The PDK used here is ASAP7 with modified .lib files: the timing, capacitance and power values were changed, while the .lef, .gds and wire RC files are unchanged. All results below are for the modified .lib, and differ from what the original PDK gives.

File: config.mk
export PLATFORM = asap7
export DESIGN_NAME = register_file
export DESIGN_NICKNAME = d
export VERILOG_FILES = /design/src/rtl/register_file.sv
export SDC_FILE = /design/constraint.sdc
export NUM_CORES = 1
export LEC_CHECK = 0
export BUFFER_PORTS_ARGS = -buffer_cell BUFx2_ASAP7_75t_R
export CAP_MARGIN = 20
export CORE_MARGIN = 1
export CORE_UTILIZATION = 35
export CORNER = WC
export DETAILED_ROUTE_END_ITERATION = 10
export GPL_TIMING_DRIVEN = 1
export SKIP_LAST_GASP = 1
export SLEW_MARGIN = 20
export SYNTH_ARGS = -nofsm -noshare
export SYNTH_HDL_FRONTEND = slang
export SYNTH_SLANG_ARGS = --single-unit
export TNS_END_PERCENT = 30
export WC_NLDM_LIB_FILES = /design/modified/asap7sc7p5t_AO_RVT_SS_nldm_211120.lib /design/modified/asap7sc7p5t_INVBUF_RVT_SS_nldm_220122.lib /design/modified/asap7sc7p5t_OA_RVT_SS_nldm_211120.lib /design/modified/asap7sc7p5t_SIMPLE_RVT_SS_nldm_211120.lib /design/modified/asap7sc7p5t_SEQ_RVT_SS_nldm_220123.lib
File: constraint.sdc
# times in ps, capacitances in fF
create_clock -name I_CLK -period 325 [get_ports I_CLK]
set_input_delay 32.5 -clock I_CLK [delete_from_list [all_inputs] [get_ports I_CLK]]
set_output_delay 32.5 -clock I_CLK [all_outputs]
set_load 0.5 [all_outputs]
File: src/rtl/register_file.sv
// Register file with one synchronous write port, two combinational read ports and a
// one-register-per-cycle clear sequencer. Optional write-to-read bypass: REGISTER_FILE_BYPASS_EN.

module register_file_mux #(
    parameter int P_NUM_REGS   = 16,
    parameter int P_DATA_WIDTH = 16
) (
    input  logic [P_NUM_REGS-1:0][P_DATA_WIDTH-1:0] i_data,
    input  logic [$clog2(P_NUM_REGS)-1:0]           i_sel,
    output logic [P_DATA_WIDTH-1:0]                 o_data
);
    assign o_data = i_data[i_sel];
endmodule

// state       | meaning
// ST_IDLE     | accepting writes, waiting for a clear request
// ST_CLEARING | zeroing register[clr_cnt] on every edge, writes dropped
module register_file #(
    parameter int P_NUM_REGS   = 16,
    parameter int P_DATA_WIDTH = 16
) (
    input  logic                          I_CLK,
    input  logic                          I_NRESET,
    input  logic                          I_WRITE_EN,
    input  logic [$clog2(P_NUM_REGS)-1:0] I_WRITE_ADDR,
    input  logic [P_DATA_WIDTH-1:0]       I_WRITE_DATA,
    input  logic [$clog2(P_NUM_REGS)-1:0] I_READ_ADDR_A,
    input  logic [$clog2(P_NUM_REGS)-1:0] I_READ_ADDR_B,
    output logic [P_DATA_WIDTH-1:0]       O_READ_DATA_A,
    output logic [P_DATA_WIDTH-1:0]       O_READ_DATA_B,
    input  logic                          I_CLEAR,
    output logic                          O_BUSY
);
    localparam int AW = $clog2(P_NUM_REGS);

    typedef enum logic {
        ST_IDLE,
        ST_CLEARING
    } state_t;

    state_t                                  state_q, state_d;
    logic [AW-1:0]                           clr_cnt_q, clr_cnt_d;
    logic [P_NUM_REGS-1:0][P_DATA_WIDTH-1:0] regs_q, regs_d;
    logic                                    busy_q, busy_d;
    logic                                    write_accept;
    logic [P_DATA_WIDTH-1:0]                 mux_a, mux_b;

    // A write only lands when idle and not overridden by a same-cycle clear request.
    assign write_accept = (state_q == ST_IDLE) && I_WRITE_EN && !I_CLEAR;

    always_comb begin
        state_d   = state_q;
        clr_cnt_d = clr_cnt_q;
        regs_d    = regs_q;
        case (state_q)
            ST_IDLE: begin
                if (I_CLEAR) begin
                    state_d   = ST_CLEARING;
                    clr_cnt_d = '0;
                end else if (I_WRITE_EN) begin
                    regs_d[I_WRITE_ADDR] = I_WRITE_DATA;
                end
            end
            ST_CLEARING: begin
                regs_d[clr_cnt_q] = '0;
                clr_cnt_d         = clr_cnt_q + AW'(1);
                if (clr_cnt_q == AW'(P_NUM_REGS - 1)) begin
                    state_d = ST_IDLE;
                end
            end
            default: state_d = ST_IDLE;
        endcase
        busy_d = (state_d == ST_CLEARING);
    end

    always_ff @(posedge I_CLK or negedge I_NRESET) begin
        if (!I_NRESET) begin
            state_q   <= ST_IDLE;
            clr_cnt_q <= '0;
            regs_q    <= '0;
            busy_q    <= 1'b0;
        end else begin
            state_q   <= state_d;
            clr_cnt_q <= clr_cnt_d;
            regs_q    <= regs_d;
            busy_q    <= busy_d;
        end
    end

    assign O_BUSY = busy_q;

    register_file_mux #(
        .P_NUM_REGS   (P_NUM_REGS),
        .P_DATA_WIDTH (P_DATA_WIDTH)
    ) u_mux_a (
        .i_data (regs_q),
        .i_sel  (I_READ_ADDR_A),
        .o_data (mux_a)
    );

    register_file_mux #(
        .P_NUM_REGS   (P_NUM_REGS),
        .P_DATA_WIDTH (P_DATA_WIDTH)
    ) u_mux_b (
        .i_data (regs_q),
        .i_sel  (I_READ_ADDR_B),
        .o_data (mux_b)
    );

`ifdef REGISTER_FILE_BYPASS_EN
    assign O_READ_DATA_A = (write_accept && (I_WRITE_ADDR == I_READ_ADDR_A)) ? I_WRITE_DATA : mux_a;
    assign O_READ_DATA_B = (write_accept && (I_WRITE_ADDR == I_READ_ADDR_B)) ? I_WRITE_DATA : mux_b;
`else
    // write_accept only matters for the bypass; without it reads see flop contents.
    logic unused_write_accept;
    assign unused_write_accept = write_accept;
    assign O_READ_DATA_A = mux_a;
    assign O_READ_DATA_B = mux_b;
`endif

endmodule

File: asap7_excerpts/config.mk
# From asap7/config.mk (excerpt)
# A value set with ?= is a default, which the design's own settings replace.
export DONT_USE_CELLS          = *x1p*_ASAP7* *xp*_ASAP7*
export DONT_USE_CELLS          += SDF* ICG*
export PLACE_DENSITY ?= 0.60
export MIN_ROUTING_LAYER       ?= M2
export MIN_CLK_ROUTING_LAYER   ?= M4
export MAX_ROUTING_LAYER       ?= M7
File: asap7_excerpts/tech.lef
# From asap7/lef/asap7_tech_1x_201209.lef (excerpt)
LAYER M1
  TYPE ROUTING ;
  DIRECTION VERTICAL ;
  PITCH 0.036 ;
  WIDTH 0.018 ;
END M1
LAYER M2
  TYPE ROUTING ;
  DIRECTION HORIZONTAL ;
  WIDTH 0.018 ;
  PITCH 0.045 0.036 ;
END M2
LAYER M3
  TYPE ROUTING ;
  DIRECTION VERTICAL ;
  PITCH 0.036 ;
  WIDTH 0.018 ;
END M3
LAYER M4
  TYPE ROUTING ;
  DIRECTION HORIZONTAL ;
  PITCH 0.048 ;
  WIDTH 0.024 ;
END M4
LAYER M5
  TYPE ROUTING ;
  DIRECTION VERTICAL ;
  PITCH 0.048 ;
  WIDTH 0.024 ;
END M5
LAYER M6
  TYPE ROUTING ;
  DIRECTION HORIZONTAL ;
  PITCH 0.064 ;
  WIDTH 0.032 ;
END M6
LAYER M7
  TYPE ROUTING ;
  DIRECTION VERTICAL ;
  PITCH 0.064 ;
  WIDTH 0.032 ;
  TYPE ROUTING ;
  DIRECTION VERTICAL ;
END M7
# From asap7/lef/asap7sc7p5t_28_R_1x_220121a.lef (excerpt)
SITE asap7sc7p5t
  CLASS CORE ;
  SIZE 0.054 BY 0.270 ;
END asap7sc7p5t
File: asap7_excerpts/setRC.tcl
# From asap7/setRC.tcl (excerpt)
# Resistance in kohm and capacitance in fF, per um of wire. Final timing uses extracted values instead.
set_layer_rc -layer M2 -resistance 4.62311E-02 -capacitance 1.84542E-01
set_layer_rc -layer M3 -resistance 3.63251E-02 -capacitance 1.53955E-01
set_layer_rc -layer M4 -resistance 2.03083E-02 -capacitance 1.89434E-01
set_layer_rc -layer M5 -resistance 1.93005E-02 -capacitance 1.71593E-01
set_layer_rc -layer M6 -resistance 1.18619E-02 -capacitance 1.76146E-01
set_layer_rc -layer M7 -resistance 1.25311E-02 -capacitance 1.47030E-01
set_wire_rc -signal -resistance 3.23151E-02 -capacitance 1.73323E-01
set_wire_rc -clock -resistance 5.13971E-02 -capacitance 1.44549E-01
File: asap7_excerpts/modified/cells.lib
/* modified .lib (not the original values) */
/* An excerpt, not the whole library; the values are the modified ones that the flow read. It holds,
   for a selection of cell families, the type with the most total area after synthesis of the first
   run. It also covers part of the worst setup path after synthesis of the first run. Some of that
   path's arcs have their delay table, with only the index points near the path's slews and loads.
   Of an arc's conditions, only those that set its delay on the path are kept. The other tables are
   samples, cut to their first index points. Units and nominal conditions, the same in each file,
   are given once. Other cells, attributes and tables are omitted. */
/* /design/modified/asap7sc7p5t_AO_RVT_SS_nldm_211120.lib (modified) */
library (asap7sc7p5t_AO_RVT_SS_nldm_211120) {
  delay_model : table_lookup;
  capacitive_load_unit (1,ff);
  leakage_power_unit : "1pW";
  time_unit : "1ps";
  voltage_unit : "1V";
  nom_voltage : 0.63;
  lu_table_template (delay_template_7x7_x1) {
    variable_1 : input_net_transition;
    variable_2 : total_output_net_capacitance;
  }
  cell (AO22x2_ASAP7_75t_R) {
    area : 0.1458;
    leakage_power () {
      value : 4373.67;
    }
    pin (Y) {
      direction : output;
      function : "(A1 * A2) + (B1 * B2)";
      timing () {
        related_pin : "A2";
        timing_sense : positive_unate;
        timing_type : combinational;
        when : "(A1 * !B1 * B2)";
        cell_rise (delay_template_7x7_x1) {
          index_1 ("10, 20, 40");
          index_2 ("1.44, 2.88");
          values ( \
            "19.8373, 23.38", \
            "21.6578, 25.1859", \
            "25.6947, 29.2203" \
          );
        }
      }
    }
    pin (A1) {
      direction : input;
      capacitance : 0.437876;
    }
    pin (A2) {
      direction : input;
      capacitance : 0.480613;
    }
    pin (B1) {
      direction : input;
      capacitance : 0.469015;
    }
    pin (B2) {
      direction : input;
      capacitance : 0.505465;
    }
  }
}
/* /design/modified/asap7sc7p5t_INVBUF_RVT_SS_nldm_220122.lib (modified) */
library (asap7sc7p5t_INVBUF_RVT_SS_nldm_211120) {
  lu_table_template (delay_template_7x7_x1) {
    variable_1 : input_net_transition;
    variable_2 : total_output_net_capacitance;
  }
  cell (BUFx2_ASAP7_75t_R) {
    area : 0.0729;
    leakage_power () {
      value : 2998.58;
    }
    pin (Y) {
      direction : output;
      function : "A";
    }
    pin (A) {
      direction : input;
      capacitance : 0.541955;
    }
  }
  cell (BUFx3_ASAP7_75t_R) {
    area : 0.08748;
    pin (Y) {
      direction : output;
      function : "A";
      timing () {
        related_pin : "A";
        timing_sense : positive_unate;
        timing_type : combinational;
        cell_rise (delay_template_7x7_x1) {
          index_1 ("10, 20, 40");
          index_2 ("2.88, 5.76, 11.52");
          values ( \
            "22.8007, 28.4322, 39.0607", \
            "25.9368, 31.5604, 42.1852", \
            "31.6055, 37.2039, 47.8211" \
          );
        }
      }
    }
    pin (A) {
      direction : input;
      capacitance : 0.628846;
    }
  }
  cell (INVx1_ASAP7_75t_R) {
    area : 0.04374;
    leakage_power () {
      value : 1499.17;
    }
    pin (Y) {
      direction : output;
      function : "!A";
      timing () {
        related_pin : "A";
        timing_sense : negative_unate;
        timing_type : combinational;
        cell_rise (delay_template_7x7_x1) {
          index_1 ("5, 10");
          index_2 ("0.72, 1.44, 2.88");
          values ( \
            "9.24051, 13.5997, 22.2072", \
            "10.8861, 15.2753, 23.8927" \
          );
        }
      }
    }
    pin (A) {
      direction : input;
      capacitance : 0.54404;
    }
  }
}
/* /design/modified/asap7sc7p5t_OA_RVT_SS_nldm_211120.lib (modified) */
library (asap7sc7p5t_OA_RVT_SS_nldm_211120) {
  lu_table_template (delay_template_7x7_x1) {
    variable_1 : input_net_transition;
    variable_2 : total_output_net_capacitance;
  }
  power_lut_template (power_template_7x7_x1) {
    variable_1 : input_transition_time;
    variable_2 : total_output_net_capacitance;
  }
  cell (OA211x2_ASAP7_75t_R) {
    area : 0.11664;
    leakage_power () {
      value : 4040.5;
    }
    pin (Y) {
      direction : output;
      function : "(A1 * B * C) + (A2 * B * C)";
      timing () {
        related_pin : "A1";
        timing_sense : positive_unate;
        timing_type : combinational;
        cell_rise (delay_template_7x7_x1) {
          index_1 ("5, 10");
          index_2 ("1.44, 2.88, 5.76");
          values ( \
            "21.9437, 25.7279, 32.0623", \
            "22.7484, 26.5233, 32.8655" \
          );
        }
      }
      internal_power () {
        related_pin : "C";
        when : "(!A1 * A2 * B)";
        rise_power (power_template_7x7_x1) {
          index_1 ("5, 10");
          index_2 ("1.44, 2.88");
          values ( \
            "0.122573, 0.125786", \
            "0.121997, 0.125219" \
          );
        }
      }
    }
    pin (A1) {
      direction : input;
      capacitance : 0.389165;
    }
    pin (A2) {
      direction : input;
      capacitance : 0.414007;
    }
    pin (B) {
      direction : input;
      capacitance : 0.31385;
    }
    pin (C) {
      direction : input;
      capacitance : 0.322634;
    }
  }
}
/* /design/modified/asap7sc7p5t_SIMPLE_RVT_SS_nldm_211120.lib (modified) */
library (asap7sc7p5t_SIMPLE_RVT_SS_nldm_211120) {
  lu_table_template (delay_template_7x7_x1) {
    variable_1 : input_net_transition;
    variable_2 : total_output_net_capacitance;
  }
  power_lut_template (power_template_7x7_x1) {
    variable_1 : input_transition_time;
    variable_2 : total_output_net_capacitance;
  }
  cell (AND2x2_ASAP7_75t_R) {
    area : 0.08748;
    leakage_power () {
      value : 2981.17;
    }
    pin (Y) {
      direction : output;
      function : "(A * B)";
      timing () {
        related_pin : "A";
        timing_sense : positive_unate;
        timing_type : combinational;
        cell_rise (delay_template_7x7_x1) {
          index_1 ("5, 10");
          index_2 ("1.44, 2.88");
          values ( \
            "23.5152, 28.2303", \
            "24.7002, 29.413" \
          );
        }
      }
    }
    pin (A) {
      direction : input;
      capacitance : 0.384847;
    }
    pin (B) {
      direction : input;
      capacitance : 0.421734;
    }
  }
  cell (NAND2x1_ASAP7_75t_R) {
    area : 0.08748;
    leakage_power () {
      value : 2009.2;
    }
    pin (Y) {
      direction : output;
      function : "(!A) + (!B)";
      internal_power () {
        related_pin : "B";
        rise_power (power_template_7x7_x1) {
          index_1 ("5, 10, 20");
          index_2 ("0.72, 1.44");
          values ( \
            "0.11148, 0.114967", \
            "0.106902, 0.111268", \
            "0.103347, 0.105702" \
          );
        }
      }
    }
    pin (A) {
      direction : input;
      capacitance : 0.832409;
    }
    pin (B) {
      direction : input;
      capacitance : 0.832;
    }
  }
  cell (NAND2x2_ASAP7_75t_R) {
    area : 0.1458;
    pin (Y) {
      direction : output;
      function : "(!A) + (!B)";
      timing () {
        related_pin : "A";
        timing_sense : negative_unate;
        timing_type : combinational;
        cell_fall (delay_template_7x7_x1) {
          index_1 ("10, 20, 40");
          index_2 ("1.44, 2.88, 5.76");
          values ( \
            "7.03262, 8.94605, 12.7049", \
            "8.55093, 10.5932, 14.3683", \
            "10.6717, 13.1399, 17.4331" \
          );
        }
      }
    }
    pin (A) {
      direction : input;
      capacitance : 1.6121;
    }
    pin (B) {
      direction : input;
      capacitance : 1.71985;
    }
  }
  cell (NOR2x2_ASAP7_75t_R) {
    area : 0.1458;
    leakage_power () {
      value : 3841.19;
    }
    pin (Y) {
      direction : output;
      function : "(!A * !B)";
      timing () {
        related_pin : "A";
        timing_sense : negative_unate;
        timing_type : combinational;
        cell_rise (delay_template_7x7_x1) {
          index_1 ("10, 20, 40");
          index_2 ("1.44, 2.88, 5.76");
          values ( \
            "13.7222, 17.91, 26.1522", \
            "16.1905, 20.4053, 28.6787", \
            "19.5177, 24.4966, 33.2868" \
          );
        }
      }
    }
    pin (A) {
      direction : input;
      capacitance : 1.3576;
    }
    pin (B) {
      direction : input;
      capacitance : 1.44541;
    }
  }
  cell (OR2x2_ASAP7_75t_R) {
    area : 0.08748;
    leakage_power () {
      value : 2756.04;
    }
    pin (Y) {
      direction : output;
      function : "(A) + (B)";
    }
    pin (A) {
      direction : input;
      capacitance : 0.345315;
    }
    pin (B) {
      direction : input;
      capacitance : 0.355379;
    }
  }
  cell (OR4x1_ASAP7_75t_R) {
    area : 0.10206;
    pin (Y) {
      direction : output;
      function : "(A) + (B) + (C) + (D)";
      timing () {
        related_pin : "D";
        timing_sense : positive_unate;
        timing_type : combinational;
        cell_fall (delay_template_7x7_x1) {
          index_1 ("5, 10, 20");
          index_2 ("0.72, 1.44");
          values ( \
            "36.4045, 40.4341", \
            "37.0625, 41.1007", \
            "38.2112, 42.2547" \
          );
        }
      }
    }
    pin (A) {
      direction : input;
      capacitance : 0.404411;
    }
    pin (B) {
      direction : input;
      capacitance : 0.372212;
    }
    pin (C) {
      direction : input;
      capacitance : 0.369273;
    }
    pin (D) {
      direction : input;
      capacitance : 0.383211;
    }
  }
  cell (TIEHIx1_ASAP7_75t_R) {
    area : 0.04374;
    leakage_power () {
      value : 2.12162;
    }
    pin (H) {
      direction : output;
      function : "1";
    }
  }
  cell (XOR2x2_ASAP7_75t_R) {
    area : 0.16038;
    leakage_power () {
      value : 4278.99;
    }
    pin (Y) {
      direction : output;
      function : "(A * !B) + (!A * B)";
      timing () {
        related_pin : "A";
        timing_sense : positive_unate;
        timing_type : combinational;
        when : "!B";
        cell_rise (delay_template_7x7_x1) {
          index_1 ("5, 10, 20");
          index_2 ("1.44, 2.88");
          values ( \
            "18.1421, 21.4954", \
            "18.9421, 22.2882", \
            "20.3201, 23.6661" \
          );
        }
      }
    }
    pin (A) {
      direction : input;
      capacitance : 0.677804;
    }
    pin (B) {
      direction : input;
      capacitance : 0.720925;
    }
  }
}
/* /design/modified/asap7sc7p5t_SEQ_RVT_SS_nldm_220123.lib (modified) */
library (asap7sc7p5t_SEQ_RVT_SS_nldm_220123) {
  lu_table_template (delay_template_7x7) {
    variable_1 : input_net_transition;
    variable_2 : total_output_net_capacitance;
  }
  power_lut_template (passive_power_template_7x1) {
    variable_1 : input_transition_time;
  }
  cell (DFFASRHQNx1_ASAP7_75t_R) {
    area : 0.37908;
    leakage_power () {
      value : 4845.31;
    }
    pin (QN) {
      direction : output;
      function : "IQN";
      timing () {
        related_pin : "CLK";
        timing_sense : non_unate;
        timing_type : rising_edge;
        cell_rise (delay_template_7x7) {
          index_1 ("5, 10, 20");
          index_2 ("0.72, 1.44");
          values ( \
            "63.3453, 70.1752", \
            "64.8926, 71.7348", \
            "68.016, 74.8647" \
          );
        }
      }
    }
    pin (CLK) {
      direction : input;
      capacitance : 0.351525;
      internal_power () {
        when : "(!D * !RESETN * !SETN * !QN)";
        rise_power (passive_power_template_7x1) {
          index_1 ("5, 10, 20");
          values ( \
            "0.127361, 0.126418, 0.124924" \
          );
        }
      }
    }
    pin (D) {
      direction : input;
      capacitance : 0.427527;
    }
    pin (RESETN) {
      direction : input;
      capacitance : 0.57026;
    }
    pin (SETN) {
      direction : input;
      capacitance : 0.831392;
    }
    ff (IQN,IQNN) {
      clear : "!SETN";
      clocked_on : "CLK";
      next_state : "!D";
      preset : "!RESETN";
    }
  }
}
# results with the modified .lib
# ---- Cells and area after synthesis of the first run, for the excerpt's cell types
# cell_type n area_um2
set synth_cell_usage {}
lappend synth_cell_usage {DFFASRHQNx1 261 98.940}
lappend synth_cell_usage {OA211x2 256 29.860}
lappend synth_cell_usage {NAND2x1 282 24.669}
lappend synth_cell_usage {AO22x2 150 21.870}
lappend synth_cell_usage {INVx1 252 11.022}
lappend synth_cell_usage {BUFx2 93 6.780}
lappend synth_cell_usage {BUFx3 49 4.287}
lappend synth_cell_usage {AND2x2 32 2.799}
lappend synth_cell_usage {NOR2x2 12 1.750}
lappend synth_cell_usage {OR2x2 8 0.700}
lappend synth_cell_usage {OR4x1 6 0.612}
lappend synth_cell_usage {XOR2x2 2 0.321}
lappend synth_cell_usage {NAND2x2 1 0.146}
lappend synth_cell_usage {TIEHIx1 1 0.044}
lappend synth_cell_usage {{other types (18)} 235 30.764}
lappend synth_cell_usage {{all cells} 1640 234.563}

# ---- Worst setup path after synthesis of the first run, arc by arc
# No wires, ideal clock.
dict set report synth_launch {
  kind {register to register}
  launch_clk_at_ps 0.0
}
# cell_type pins edge_in_out in_slew_ps load_cap_fF cell_delay_ps t_out_ps
set synth_arcs {}
lappend synth_arcs {DFFASRHQNx1 {CLK to QN} {rise to rise} 0.0 1.20 66.3 66.3}
lappend synth_arcs {BUFx6f {A to Y} {rise to rise} 31.6 5.72 28.2 94.6}
lappend synth_arcs {NAND2x2 {A to Y} {rise to fall} 17.0 2.53 9.6 104.2}
lappend synth_arcs {OR4x1 {D to Y} {fall to fall} 10.1 0.63 36.6 140.7}
lappend synth_arcs {BUFx3 {A to Y} {fall to fall} 13.7 7.41 33.3 174.1}
lappend synth_arcs {NOR2x2 {A to Y} {fall to rise} 26.6 2.74 21.3 195.4}
lappend synth_arcs {BUFx3 {A to Y} {rise to rise} 28.2 4.77 31.9 227.3}
lappend synth_arcs {AO22x2 {A2 to Y} {rise to rise} 24.4 0.43 20.1 247.4}
dict set report synth_path_end {
  t_arrival_ps 247.4
  required_ps 297.8
  slack_ps 50.4
}

# results with the modified .lib
==> summary.txt, run 1 <==
Power and ir drop
  – Clock power share: between 30 and 40%
  – Power Density: 5000 nW/um^2
  – Sw power: 615 uW
  – Combinational group share of total power: approximately two fifths
  – Worst VDD drop: 0.00340 V
  – Cell internal pwr: ~720 uW
  – Sequential share of power: 28.0%
  – Pleak: 4.53 uW
  – Sw frac: 45.9%

STA
  – Post-layout min period: 347 ps
  – Max Fclk: 2.88 GHz
  – Relative slew slack: between 20% and 30%
  – Final worst slack: -22.2 ps
  – Slew Limit Fails: 0
  – Worst-Margin Slew: 231 ps
  – Crit share post-route: 107%
  – Fin Hold WS: 2.67 ps
  – RSZ-0062 raised after global routing: yes
  – Final Setup Violations: 64
  – Fin Setup TNS: -698 ps
  – Final hold vios: 0
  – Setup Skew: 10.8 ps

Setup path
  – WP data required: 293 ps
  – Crit path kind: reg2out
  – Crit start category: register
  – Critical Path End Type: primary output
  – Crit path cell chain: NAND2x1 > OA211x2 > OA33x2 > AND2x4 > BUFx6f
  – Crit path to: O_READ_DATA_A[9]
  – CP arrival: about 310 ps
  – Worst Reg-to-Reg Cells: 5
  – CP max FO: 3
  – CP peak stage delay: 92 ps
  – R2R Path Start: O_BUSY$_DFF_PN0_
  – FF-to-FF setup slack: -7 ps
  – Crit path launch: regs_q[249]$_DFFE_PN0P_
  – CP max stage cell: DFFASRHQNx1
  – Reg2reg end: regs_q[185]$_DFFE_PN0P_

Synthesis
  – Syn_area_per_cell: 0.143 um^2
  – Cells after Synth: roughly 1,600
  – Combinational family with the most area after synthesis: compound AO/OA/AOI/OAI gates
  – Synthesized cell area: about 230 um^2
  – Library cells used by synthesis: 32
  – XOR/XNOR Fraction of Synth Area: 0.137%
  – Compound-Gate Fraction of Synth Area: around 34%
  – Yosys Warn Count: 1
  – Adder-cell area share of the yosys netlist: 0%
  – Share of the yosys chip area belonging to registers: 42.2%
  – Post-synthesis register bit count: 261
  – Simple-Gate Fraction of Synth Area: around 14%

Global route
  – GRT Total Usage: a little over a tenth
  – Global-route wire length before repair: 9.93 mm
  – Vias in the first global route: approximately 16,000
  – Global route overflow: 0
  – Pin count of the biggest net entering global routing: 76

Place
  – Dpl cells: 2,116
  – Port Buffers: 64
  – Hpwl dp: 4.22 mm
  – RD Place Congestion: between 0.5 and 0.6

Die
  – Core Region: 662 um^2
  – Die area: 778 um^2
  – Die W: approximately 28 um
  – Initial Utilization: between 30% and 40%
  – Die height: between 20 and 30 um
  – Number of I/O pins: 65
  – Row cnt: 95

Drt
  – Vias: 18,837
  – Post-Route WL: 6.98 mm
  – 1st-iter DRT viols: 696
  – Routed Antenna Nets: 0
  – DR vias/cell: 8.50
  – DRT Pass-1 Iters: 4
  – Drt wl/cell: ~3.1 um
  – # DRC: 0

Cells and area
  – Commonest non-fill, non-tap cell in the layout: NAND2x1
  – Antenna cells: 0
  – Final #Nets: 1,999
  – Share of cells above drive strength 1: roughly 40%
  – Area Overhead vs Synth: 14.2%
  – Most frequent cells in the layout: NAND2x1 (282), DFFASRHQNx1 (261), TIEHIx1 (261), OA211x2 (256), INVx1 (250)
  – Final core utilization: 40.5%
  – Post-Layout Cell Count: around 2,200
  – # fillers: around 3,200

Flow run
  – MaxCap Viol Count: 0

Clocking
  – CTS Root Buffer Type: BUFx8
  – Clk slew on worst S/H paths: 19 ps
  – TritonCTS clock tree: built
  – Cts bufs inserted: 16
  – Bufs on Longest Clock Path: 3
  – H-tree Lvls: 1
  – CTS sink count: 261
  – Worst skew pair latency: roughly 100 ps

Status
  – Status: complete, but fails checks
  – Failing checks: setup timing

Worst hold path
  – Worst hold path class: in2reg
## state kept, by name, summed over array words and instances, names as in the netlist
signal	cells
regs_q	256
clr_cnt_q	4
O_BUSY	1
## per-stage QoR
stage / setup slack, ps / cell area (um^2) / power (uW)
final: -22.2 / 268 / 1340
after global placement: 20.3 / 253 / 857
after floorplan: 50.4 / 246 / 745
after global routing: -31.7 / 268 / 1390
after detailed placement: 18.7 / 253 / 862
after CTS: -24.4 / 266 / 1320
## worst min-delay path by stage
stage	start	endpoint	slack, ps	cells after the start
2_1_floorplan	I_NRESET	O_BUSY$_DFF_PN0_	9	0
3_3_place_gp	I_NRESET	regs_q[97]$_DFFE_PN0P_	48	1
3_5_place_dp	I_NRESET	regs_q[65]$_DFFE_PN0P_	48	1
4_1_cts	I_WRITE_DATA[5]	regs_q[85]$_DFFE_PN0P_	0.8	3
5_1_grt	I_WRITE_DATA[7]	regs_q[23]$_DFFE_PN0P_	1	3
6_report	I_WRITE_DATA[7]	regs_q[7]$_DFFE_PN0P_	3	3
## repair_timing
item                                    in CTS  in global routing
endpoints found under the setup margin      33                102
gates resized for setup                     38                 47
pin swaps                                   37                 74
hold buffers                                44                  2
setup buffers                               21                  4
hold endpoints to repair                   311                  7
## power groups by stage
stage	Sequential, uW	Combinational (uW)	Clock [uW]
global placement	381	475	0
global route	379	549	461
floorplan	374	371	0
detailed placement	382	480	0
CTS	375	506	439
finish	375	528	436
## Yosys cell counts, drive strengths merged
master / n / area (um^2)
INV: 253 / 11.1
NOR2: 14 / 1.92
AO22: 240 / 33.7
OAI21: 1 / 0.117
AND4: 1 / 0.102
NAND2: 283 / 24.8
OA21: 6 / 0.612
AO21: 19 / 1.66
AND5: 3 / 0.350
OR2: 8 / 0.700
XOR2: 2 / 0.321
AOI22: 16 / 2.33
AND2: 32 / 2.80
OR5: 2 / 0.233
TIEHI: 1 / 0.0437
OR3: 5 / 0.437
AOI21: 1 / 0.117
OA22: 10 / 1.46
DFFASRHQN: 261 / 98.9
OA33: 64 / 9.33
AND3: 4 / 0.350
OR4: 6 / 0.612
BUF: 152 / 12.7
OA211: 256 / 29.9
## worst max-delay path, delay by kind of cell (launching register included)
| kind | cells | cell delay, ps |
|---|---|---|
| AO/OA/AOI/OAI | 2 | 65 |
| AND/OR/NAND/NOR | 2 | 35 |
| flip-flops | 1 | 92 |
| buffers and inverters | 1 | 19 |
## kinds of logic after synthesis
kind of cell              after synthesis
buffers and inverters                 405
and+or+nand+nor                       358
AOI/OAI and AO/OA                     613
other                                   1
xor gates and xnor gates                2
DFF                                   261
## layer usage
| layer | vias up | part of all wire, % | global-route usage, % | routed length [um] |
|---|---|---|---|---|
| M6 | 0 | 0 | 0 | 0 |
| M7 | - | 0 | 0 | 0 |
| M3 | 1582 | 47 | 20.5 | 3270 |
| M4 | 119 | 13 | 2.69 | 876 |
| M2 | 10856 | 38 | 26.5 | 2650 |
| M5 | 0 | 2.6 | 1.84 | 181 |
| M1 | 6280 | - | - | - |
## area by class of cell
cell class	count	area [um^2]	share of cell area (%)
repair buffers	201	20.0	7.48
tie cells	261	11.4	4.26
clock buffers	20	5.25	1.96
clock inverters	8	0.569	0.212
multi-input cells	973	114	42.4
flip-flops and latches	261	98.9	36.9
well taps	238	6.94	2.59
inverters	253	11.1	4.15
No activity file was read; power rests on OpenSTA's default activity.
==> run 2: changes to the inputs <==
--- a/config.mk
+++ b/config.mk
@@ -12,10 +12,13 @@
 export CORNER = WC
 export DETAILED_ROUTE_END_ITERATION = 10
 export GPL_TIMING_DRIVEN = 1
+export PLACE_DENSITY_LB_ADDON = 0.15
 export SKIP_LAST_GASP = 1
 export SLEW_MARGIN = 20
 export SYNTH_ARGS = -nofsm -noshare
 export SYNTH_HDL_FRONTEND = slang
+export SYNTH_HIERARCHICAL = 1
+export SYNTH_MINIMUM_KEEP_SIZE = 0
 export SYNTH_SLANG_ARGS = --single-unit
 export TNS_END_PERCENT = 30
 export WC_NLDM_LIB_FILES = /design/modified/asap7sc7p5t_AO_RVT_SS_nldm_211120.lib /design/modified/asap7sc7p5t_INVBUF_RVT_SS_nldm_220122.lib /design/modified/asap7sc7p5t_OA_RVT_SS_nldm_211120.lib /design/modified/asap7sc7p5t_SIMPLE_RVT_SS_nldm_211120.lib /design/modified/asap7sc7p5t_SEQ_RVT_SS_nldm_220123.lib
# results with the modified .lib
==> run 2 against run 1 <==
Against the previous run:
- the flow still finishes with violations (setup timing)
- synthesized cell count is 17% higher
- via count is 5.0% higher
- sequential power is 2% lower
- global-route usage is 0.54 points higher
- clock power is 2% higher
- die area is 5.8% higher
- count of clock-buffer cells in the layout is 1 lower
- register-to-register slack better by 3 ps
- cell area is 2.5% higher
- routed wire length is 12% higher
- hold slack worse by 2.2 ps
- highest routed layer unchanged
- critical path depth is 1 higher
==> summary.txt, run 2 <==
Die
  – Die area: 823 um^2 (+5.8%)
  – Row cnt: 98 (+3.2%)
  – Number of I/O pins: 65 (unchanged)
  – Die W: 28.7 um (+2.9%)
  – Die height: 28.7 um (+2.9%)
  – Initial Utilization: 35.4% (-0.045 points)
  – Core Region: 704 um^2 (+6.4%)

Drt
  – Drt wl/cell: 3.15 um (about the same)
  – Vias: 19,781 (+5.0%)
  – 1st-iter DRT viols: 660 (-5.2%)
  – DR vias/cell: 7.97 (-6.2%)
  – Routed Antenna Nets: 0 (unchanged)
  – Post-Route WL: 7.82 mm (+12%)
  – # DRC: 0 (unchanged)
  – DRT Pass-1 Iters: 6 (+2)

Setup path
  – Crit path launch: regs_q[250]$_DFFE_PN0P_
  – Critical Path End Type: primary output
  – CP peak stage delay: 91 ps (about the same)
  – WP data required: 293 ps (about the same)
  – Crit start category: register
  – Worst Reg-to-Reg Cells: 5 (unchanged)
  – R2R Path Start: O_BUSY$_DFF_PN0_
  – CP max FO: 2 (-1)
  – Crit path cell chain: INVx2 > NAND2x1 > OA211x2 > OA33x2 > NAND2x2 > BUFx3
  – CP arrival: 328 ps (+13 ps)
  – CP max stage cell: DFFASRHQNx1
  – Crit path kind: reg2out

Clocking
  – Cts bufs inserted: 17 (+1)
  – CTS sink count: 261 (unchanged)
  – CTS Root Buffer Type: BUFx8
  – TritonCTS clock tree: built
  – Clk slew on worst S/H paths: 22 ps (+2 ps)
  – H-tree Lvls: 1 (unchanged)
  – Bufs on Longest Clock Path: 3 (unchanged)
  – Worst skew pair latency: 104 ps (+2 ps)

Place
  – RD Place Congestion: 0.573 (-0.88%)
  – Port Buffers: 64 (unchanged)
  – Hpwl dp: 4.72 mm (+12%)

Cells and area
  – Commonest non-fill, non-tap cell in the layout: INVx1
  – Final #Nets: 2,258 (+13%)
  – FF+latch area: 98.9 um^2 (unchanged)
  – Max reg flops: 256 (unchanged)
  – Antenna cells: 0 (unchanged)
  – # fillers: 3,606 (+12%)
  – Area Overhead vs Synth: 10.2%
  – Area occupied by multi-input gates: 111 um^2 (-2.7%)
  – Biggest register: regs_q
  – Share of cells above drive strength 1: 30.2% (-8.9 points)
  – Most frequent cells in the layout: INVx1 (492), NAND2x1 (278), OA211x2 (266), DFFASRHQNx1 (261), TIEHIx1 (261)

STA
  – RSZ-0062 raised after global routing: yes
  – Setup Skew: 10.3 ps (-0.472 ps)
  – Relative slew slack: 41.6% (+14 points)
  – Final hold vios: 0 (unchanged)
  – Final worst slack: -35.1 ps (-12.9 ps)
  – Post-layout min period: 360 ps (+12.9 ps)
  – Slew Limit Fails: 0 (unchanged)
  – Final Setup Violations: 41 (-36%)
  – Max Fclk: 2.78 GHz (-3.6%)
  – Fin Setup TNS: -769 ps (-70.9 ps)
  – Worst-Margin Slew: 187 ps (-44.7 ps)
  – Crit share post-route: 111% (+4.0 points)

Global route
  – GR peak layer: M2
  – M3 usage: 21.6% (+1.1 points)
  – Pin count of the biggest net entering global routing: 78 (+2.6%)
  – GR Layer Usage M4: 1.99% (-0.70 points)
  – Vias in the first global route: 16,551 (+5.0%)
  – Global-route wire length before repair: 11.0 mm (+11%)
  – Global route overflow: 0 (unchanged)
  – GR Layer Usage M2: 29.0% (+2.4 points)
  – GRT Total Usage: 11.1% (+0.54 points)

Synthesis
  – Main synth FF type: DFFASRHQNx1
  – Cell with the most instances after synthesis: INVx1
  – Share of the yosys chip area belonging to registers: 39.7% (-2.5 points)
  – Asr flop ratio synth: 100% (unchanged)
  – Library cells used by synthesis: 33 (+3.1%)
  – Post-synth top area share: 39.7% (-2.5 points)
  – Synthesized cell area: 249 um^2 (+6.3%)
  – Yosys Warn Count: 34 (+33)
  – Top cells by count, synth: INVx1 (524), NAND2x1 (278), OA211x2 (266)
  – Cell taking the most area after synthesis: DFFASRHQNx1
  – Syn_area_per_cell: 0.130 um^2 (-9.0%)
  – Post-synthesis register bit count: 261 (unchanged)
  – Main area contributors after synthesis: DFFASRHQNx1 (40%), OA211x2 (12%), AO22x1 (11%)
  – Cells after Synth: 1,915 (+17%)

Worst hold path
  – HP Start: I_WRITE_DATA[11]
  – Cells on Worst Hold Path: 3 (unchanged)
  – Worst hold path class: in2reg

Status
  – Status: complete, but fails checks
  – Failing checks: setup timing

Power and ir drop
  – Power Density: 5020 nW/um^2 (+0.35%)
  – Total power: 1380 uW (+2.9%)
  – Worst VDD drop: 0.00359 V (+5.7%)
  – Pleak: 4.21 uW (-7.1%)

Flow run
  – MaxCap Viol Count: 0 (unchanged)
[run 2: layer usage]
metal	share of wire (%)	routed length, um
M2	42	3290
M3	47	3660
M4	9.3	726
M5	1.9	149
M6	0	0
M7	0	0
[run 2: repair_timing]
item / in CTS / in global routing
pin swaps: 12 / 19
hold buffers: 48 / 0
endpoints found under the hold margin: 308 / 0
setup buffers: 5 / 6
setup endpoints to repair: 33 / 41
[run 2: worst paths after layout]
path,slack (ps),endpoint
max in group asynchronous,247,regs_q[219]$_DFFE_PN0P_
min,0.5,regs_q[155]$_DFFE_PN0P_
max reg2reg,-4,regs_q[91]$_DFFE_PN0P_
min reg2reg,62,regs_q[245]$_DFFE_PN0P_
min in group asynchronous,3,regs_q[238]$_DFFE_PN0P_
max,-35,O_READ_DATA_A[10]
[run 2: metrics by stage]
| step | instances | cell area [um^2] | setup slack (ps) | hold slack [ps] | utilization, % |
|---|---|---|---|---|---|
| global placement | 2394 | 263 | 10.1 | 49.9 | 37.4 |
| detailed placement | 2394 | 263 | 11.6 | 49.4 | 37.4 |
| floorplan | 2175 | 261 | 40.6 | 8.77 | - |
| CTS | 2475 | 274 | -36.3 | 0.435 | 38.9 |
| global route | 2481 | 275 | -44.6 | 1.09 | 39.0 |
| finish | 2481 | 275 | -35.1 | 0.493 | 39.0 |
[run 2: cells by family (layout without fill, tap and decap cells)]
kind of cell,after synthesis,count (layout),share of synthesized area [%]
compound gates,601,601,30.4
flops,261,261,39.7
xor+xnor,2,2,0.129
simple gates,363,363,13.8
other cells,1,261,0.0175
buf+inv,687,747,15.9
[run 2: power breakdown]
| part | leakage, uW | internal, uW | switching [uW] |
|---|---|---|---|
| registers | 0.574 | 335 | 32.3 |
| logic | 3.44 | 196 | 364 |
| clock network | 0.199 | 190 | 256 |
| total | 4.21 | 721 | 652 |
[run 2: critical path: cells and delay by family (launching register included)]
kind                   cells  cell delay [ps]
AO/OA/AOI/OAI              2               67
buffers and inverters      2               44
AND/OR/NAND/NOR            2               21
flip-flops                 1               91
[run 2: area by class of cell]
| class | instances | share of cell area, % |
|---|---|---|
| multi-input combinational | 966 | 40.2 |
| clock inverter | 9 | 0.329 |
| clock buffer | 19 | 1.88 |
| timing repair buffer | 192 | 6.16 |
| tap | 246 | 2.61 |
| sequential | 261 | 36.0 |
| tie | 261 | 4.16 |
| inverter | 527 | 8.58 |
==> run 3: changes to the inputs <==
==> constraint.sdc (replaced) <==
# times in ps, capacitances in fF
create_clock -name I_CLK -period 325 [get_ports I_CLK]
set_input_delay 97.5 -clock I_CLK [delete_from_list [all_inputs] [get_ports I_CLK]]
set_output_delay 97.5 -clock I_CLK [all_outputs]
set_load 0.5 [all_outputs]
# results with the modified .lib
==> run 3 against run 2 <==
Against the previous run:
- the run still ends with setup timing unresolved
- setup slack got worse by 54 ps
- maximum frequency fell by 13%
- clock skew fell by 1.5 ps
- flip-flop and latch count did not move
- total power fell by 0.20%
- core utilization rose by 0.12 points
- die area did not move
- hold slack improved by 3.8 ps
- clock power fell by 1%
- register-to-register slack improved by 19 ps
- count of clock-buffer cells in the layout rose by 3
- non-clock buffer count fell by 24
==> summary.txt, run 3 (synthesized netlist as in run 2, its figures left out) <==
Status
  – Status: complete, but fails checks
  – Failing checks: setup timing

STA
  – Post-layout min period: 414 ps (+53.7 ps)
  – Max Fclk: 2.42 GHz (-13%)
  – Final worst slack: -88.9 ps (-53.7 ps)
  – Worst-Margin Slew: 118 ps (-68.6 ps)
  – Final hold vios: 0 (unchanged)
  – RSZ-0062 raised after global routing: yes
  – Setup Skew: 8.81 ps (-1.53 ps)
  – Crit share post-route: 127% (+17 points)
  – Slew Limit Fails: 0 (unchanged)
  – Final Setup Violations: 33 (-20%)
  – Relative slew slack: 63.1% (+21 points)

Setup path
  – CP arrival: 316 ps (-11 ps)
  – CP max FO: 2 (unchanged)
  – WP data required: 228 ps (-65 ps)
  – Crit path kind: reg2out
  – Crit start category: register
  – Critical Path End Type: primary output

Power and ir drop
  – Power Density: 4990 nW/um^2 (-0.49%)
  – Cell internal pwr: 726 uW (+0.64%)
  – Pleak: 4.33 uW (+2.9%)
  – Sequential share of power: 27.0% (+0.3 points)
  – Combinational group share of total power: 41.0% (about the same)
  – Worst VDD drop: 0.00393 V (+9.3%)
  – Clock power share: 32.0% (-0.4 points)
  – Sw frac: 46.9% (-0.45 points)
  – Sw power: 645 uW (-1.1%)

Flow run
  – MaxCap Viol Count: 0 (unchanged)

Worst hold path
  – Worst hold path class: in2async

Die
  – Die area: 823 um^2 (unchanged)
  – Die W: 28.7 um (unchanged)
  – Core Region: 704 um^2 (unchanged)
  – Row cnt: 98 (unchanged)
  – Number of I/O pins: 65 (unchanged)
  – Die height: 28.7 um (unchanged)
  – Initial Utilization: 35.4% (unchanged)

Place
  – Hpwl dp: 4.88 mm (+3.4%)
  – Dpl cells: 2,419 (+1.0%)
  – RD Place Congestion: 0.573 (about the same)
  – Pre-CTS WS: -76.0 ps (-87.7 ps)
  – Port Buffers: 64 (unchanged)

Global route
  – Vias in the first global route: 16,445 (-0.64%)
  – Pin count of the biggest net entering global routing: 50 (-36%)
  – Global-route wire length before repair: 11.0 mm (-0.63%)
  – Global route overflow: 0 (unchanged)
  – GRT Total Usage: 11.1% (about the same)

Cells and area
  – Area Overhead vs Synth: 10.5%
  – Most frequent cells in the layout: INVx1 (489), NAND2x1 (278), OA211x2 (266), DFFASRHQNx1 (261), TIEHIx1 (261)
  – Max reg flops: 256 (unchanged)
  – # fillers: 3,633 (+0.75%)
  – Share of cells above drive strength 1: 29.5% (-0.65 points)
  – Biggest register: regs_q
  – Post-Layout Cell Count: 2,456 (-1.0%)
  – Final #Nets: 2,234 (-1.1%)
  – Antenna cells: 0 (unchanged)
  – Commonest non-fill, non-tap cell in the layout: INVx1

Clocking
  – Post-CTS Hold Fix Bufs: 0 (-100%)
  – CTS Root Buffer Type: BUFx8
  – TritonCTS clock tree: built
  – Clk slew on worst S/H paths: 21 ps (about the same)
  – Cts bufs inserted: 17 (unchanged)
  – Worst skew pair latency: 102 ps (-2 ps)
  – Bufs on Longest Clock Path: 3 (unchanged)
  – CTS sink count: 261 (unchanged)
  – H-tree Lvls: 1 (unchanged)

Drt
  – Routed Antenna Nets: 0 (unchanged)
  – DRT Pass-1 Iters: 4 (-2)
  – Post-Route WL: 7.81 mm (-0.17%)
  – 1st-iter DRT viols: 608 (-7.9%)
  – Vias: 19,720 (-0.31%)
  – DR vias/cell: 8.03 (+0.71%)
  – # DRC: 0 (unchanged)
  – Drt wl/cell: 3.18 um (+0.85%)
## run 3: cell type report
cell class	count	area (um^2)	share of cell area, %
clock buffers	22	5.42	1.97
clock inverters	5	0.321	0.116
inverters	527	23.6	8.57
multi-input cells	966	111	40.1
flip-flops and latches	261	98.9	35.9
well taps	246	7.17	2.60
tie cells	261	11.4	4.14
repair buffers	168	18.0	6.54
## run 3: worst paths after layout
check	start	endpoint	slack [ps]	cells after the start
max in group asynchronous	I_NRESET	regs_q[198]$_DFFE_PN0P_	197	2
min	I_NRESET	regs_q[7]$_DFFE_PN0P_	4	1
max	regs_q[241]$_DFFE_PN0P_	O_READ_DATA_A[1]	-89	6
min in group I_CLK	I_CLEAR	O_BUSY$_DFF_PN0_	30	2
min reg2reg	regs_q[201]$_DFFE_PN0P_	regs_q[201]$_DFFE_PN0P_	78	2
max reg2reg	O_BUSY$_DFF_PN0_	regs_q[253]$_DFFE_PN0P_	14	4
## run 3: worst max-delay path, cell delays in order, from the launching register on
cell         delay (ps)
DFFASRHQNx1          84
INVx2                23
NAND2x1               8
OA211x2              30
OA33x2               39
NAND2x2              11
BUFx3                19
## run 3: power by group through the flow
stage / sequential (uW) / combinational [uW] / clock, uW
2_1_floorplan: 369 / 416 / 0
4_1_cts: 371 / 554 / 445
3_3_place_gp: 374 / 545 / 0
5_1_grt: 375 / 589 / 469
6_report: 371 / 563 / 440
3_5_place_dp: 374 / 546 / 0
## run 3: per-stage QoR
stage	hold WS [ps]	power [uW]	area [um^2]	TNS (ps)	utilization (%)
6_report	4.25	1370	275	-2749	39.1
5_1_grt	1.30	1430	275	-3152	39.1
2_1_floorplan	60.1	785	262	-67.3	-
3_5_place_dp	63.1	921	268	-2309	38.1
3_3_place_gp	63.0	919	268	-2290	38.1
4_1_cts	4.10	1370	275	-2913	39.0
## run 3: metal layers
metal  share of wire, %  wire length, um  global-route usage, %  up-vias
M4                  9.8              763                   2.59      108
M2                   41             3230                   28.5    11522
M3                   46             3600                   21.2     1349
M5                  2.6              205                   1.91        2
M6                0.013                1                 0.0224        2
M7                0.038                3                 0.0405        -
M1                    -                -                      -     6737
## run 3: timing repair
action / 4_1_cts / 5_1_grt
gates resized for setup: 41 / 9
pin swaps: 18 / 14
endpoints found under the setup margin: 33 / 33
setup buffers: 6 / 4
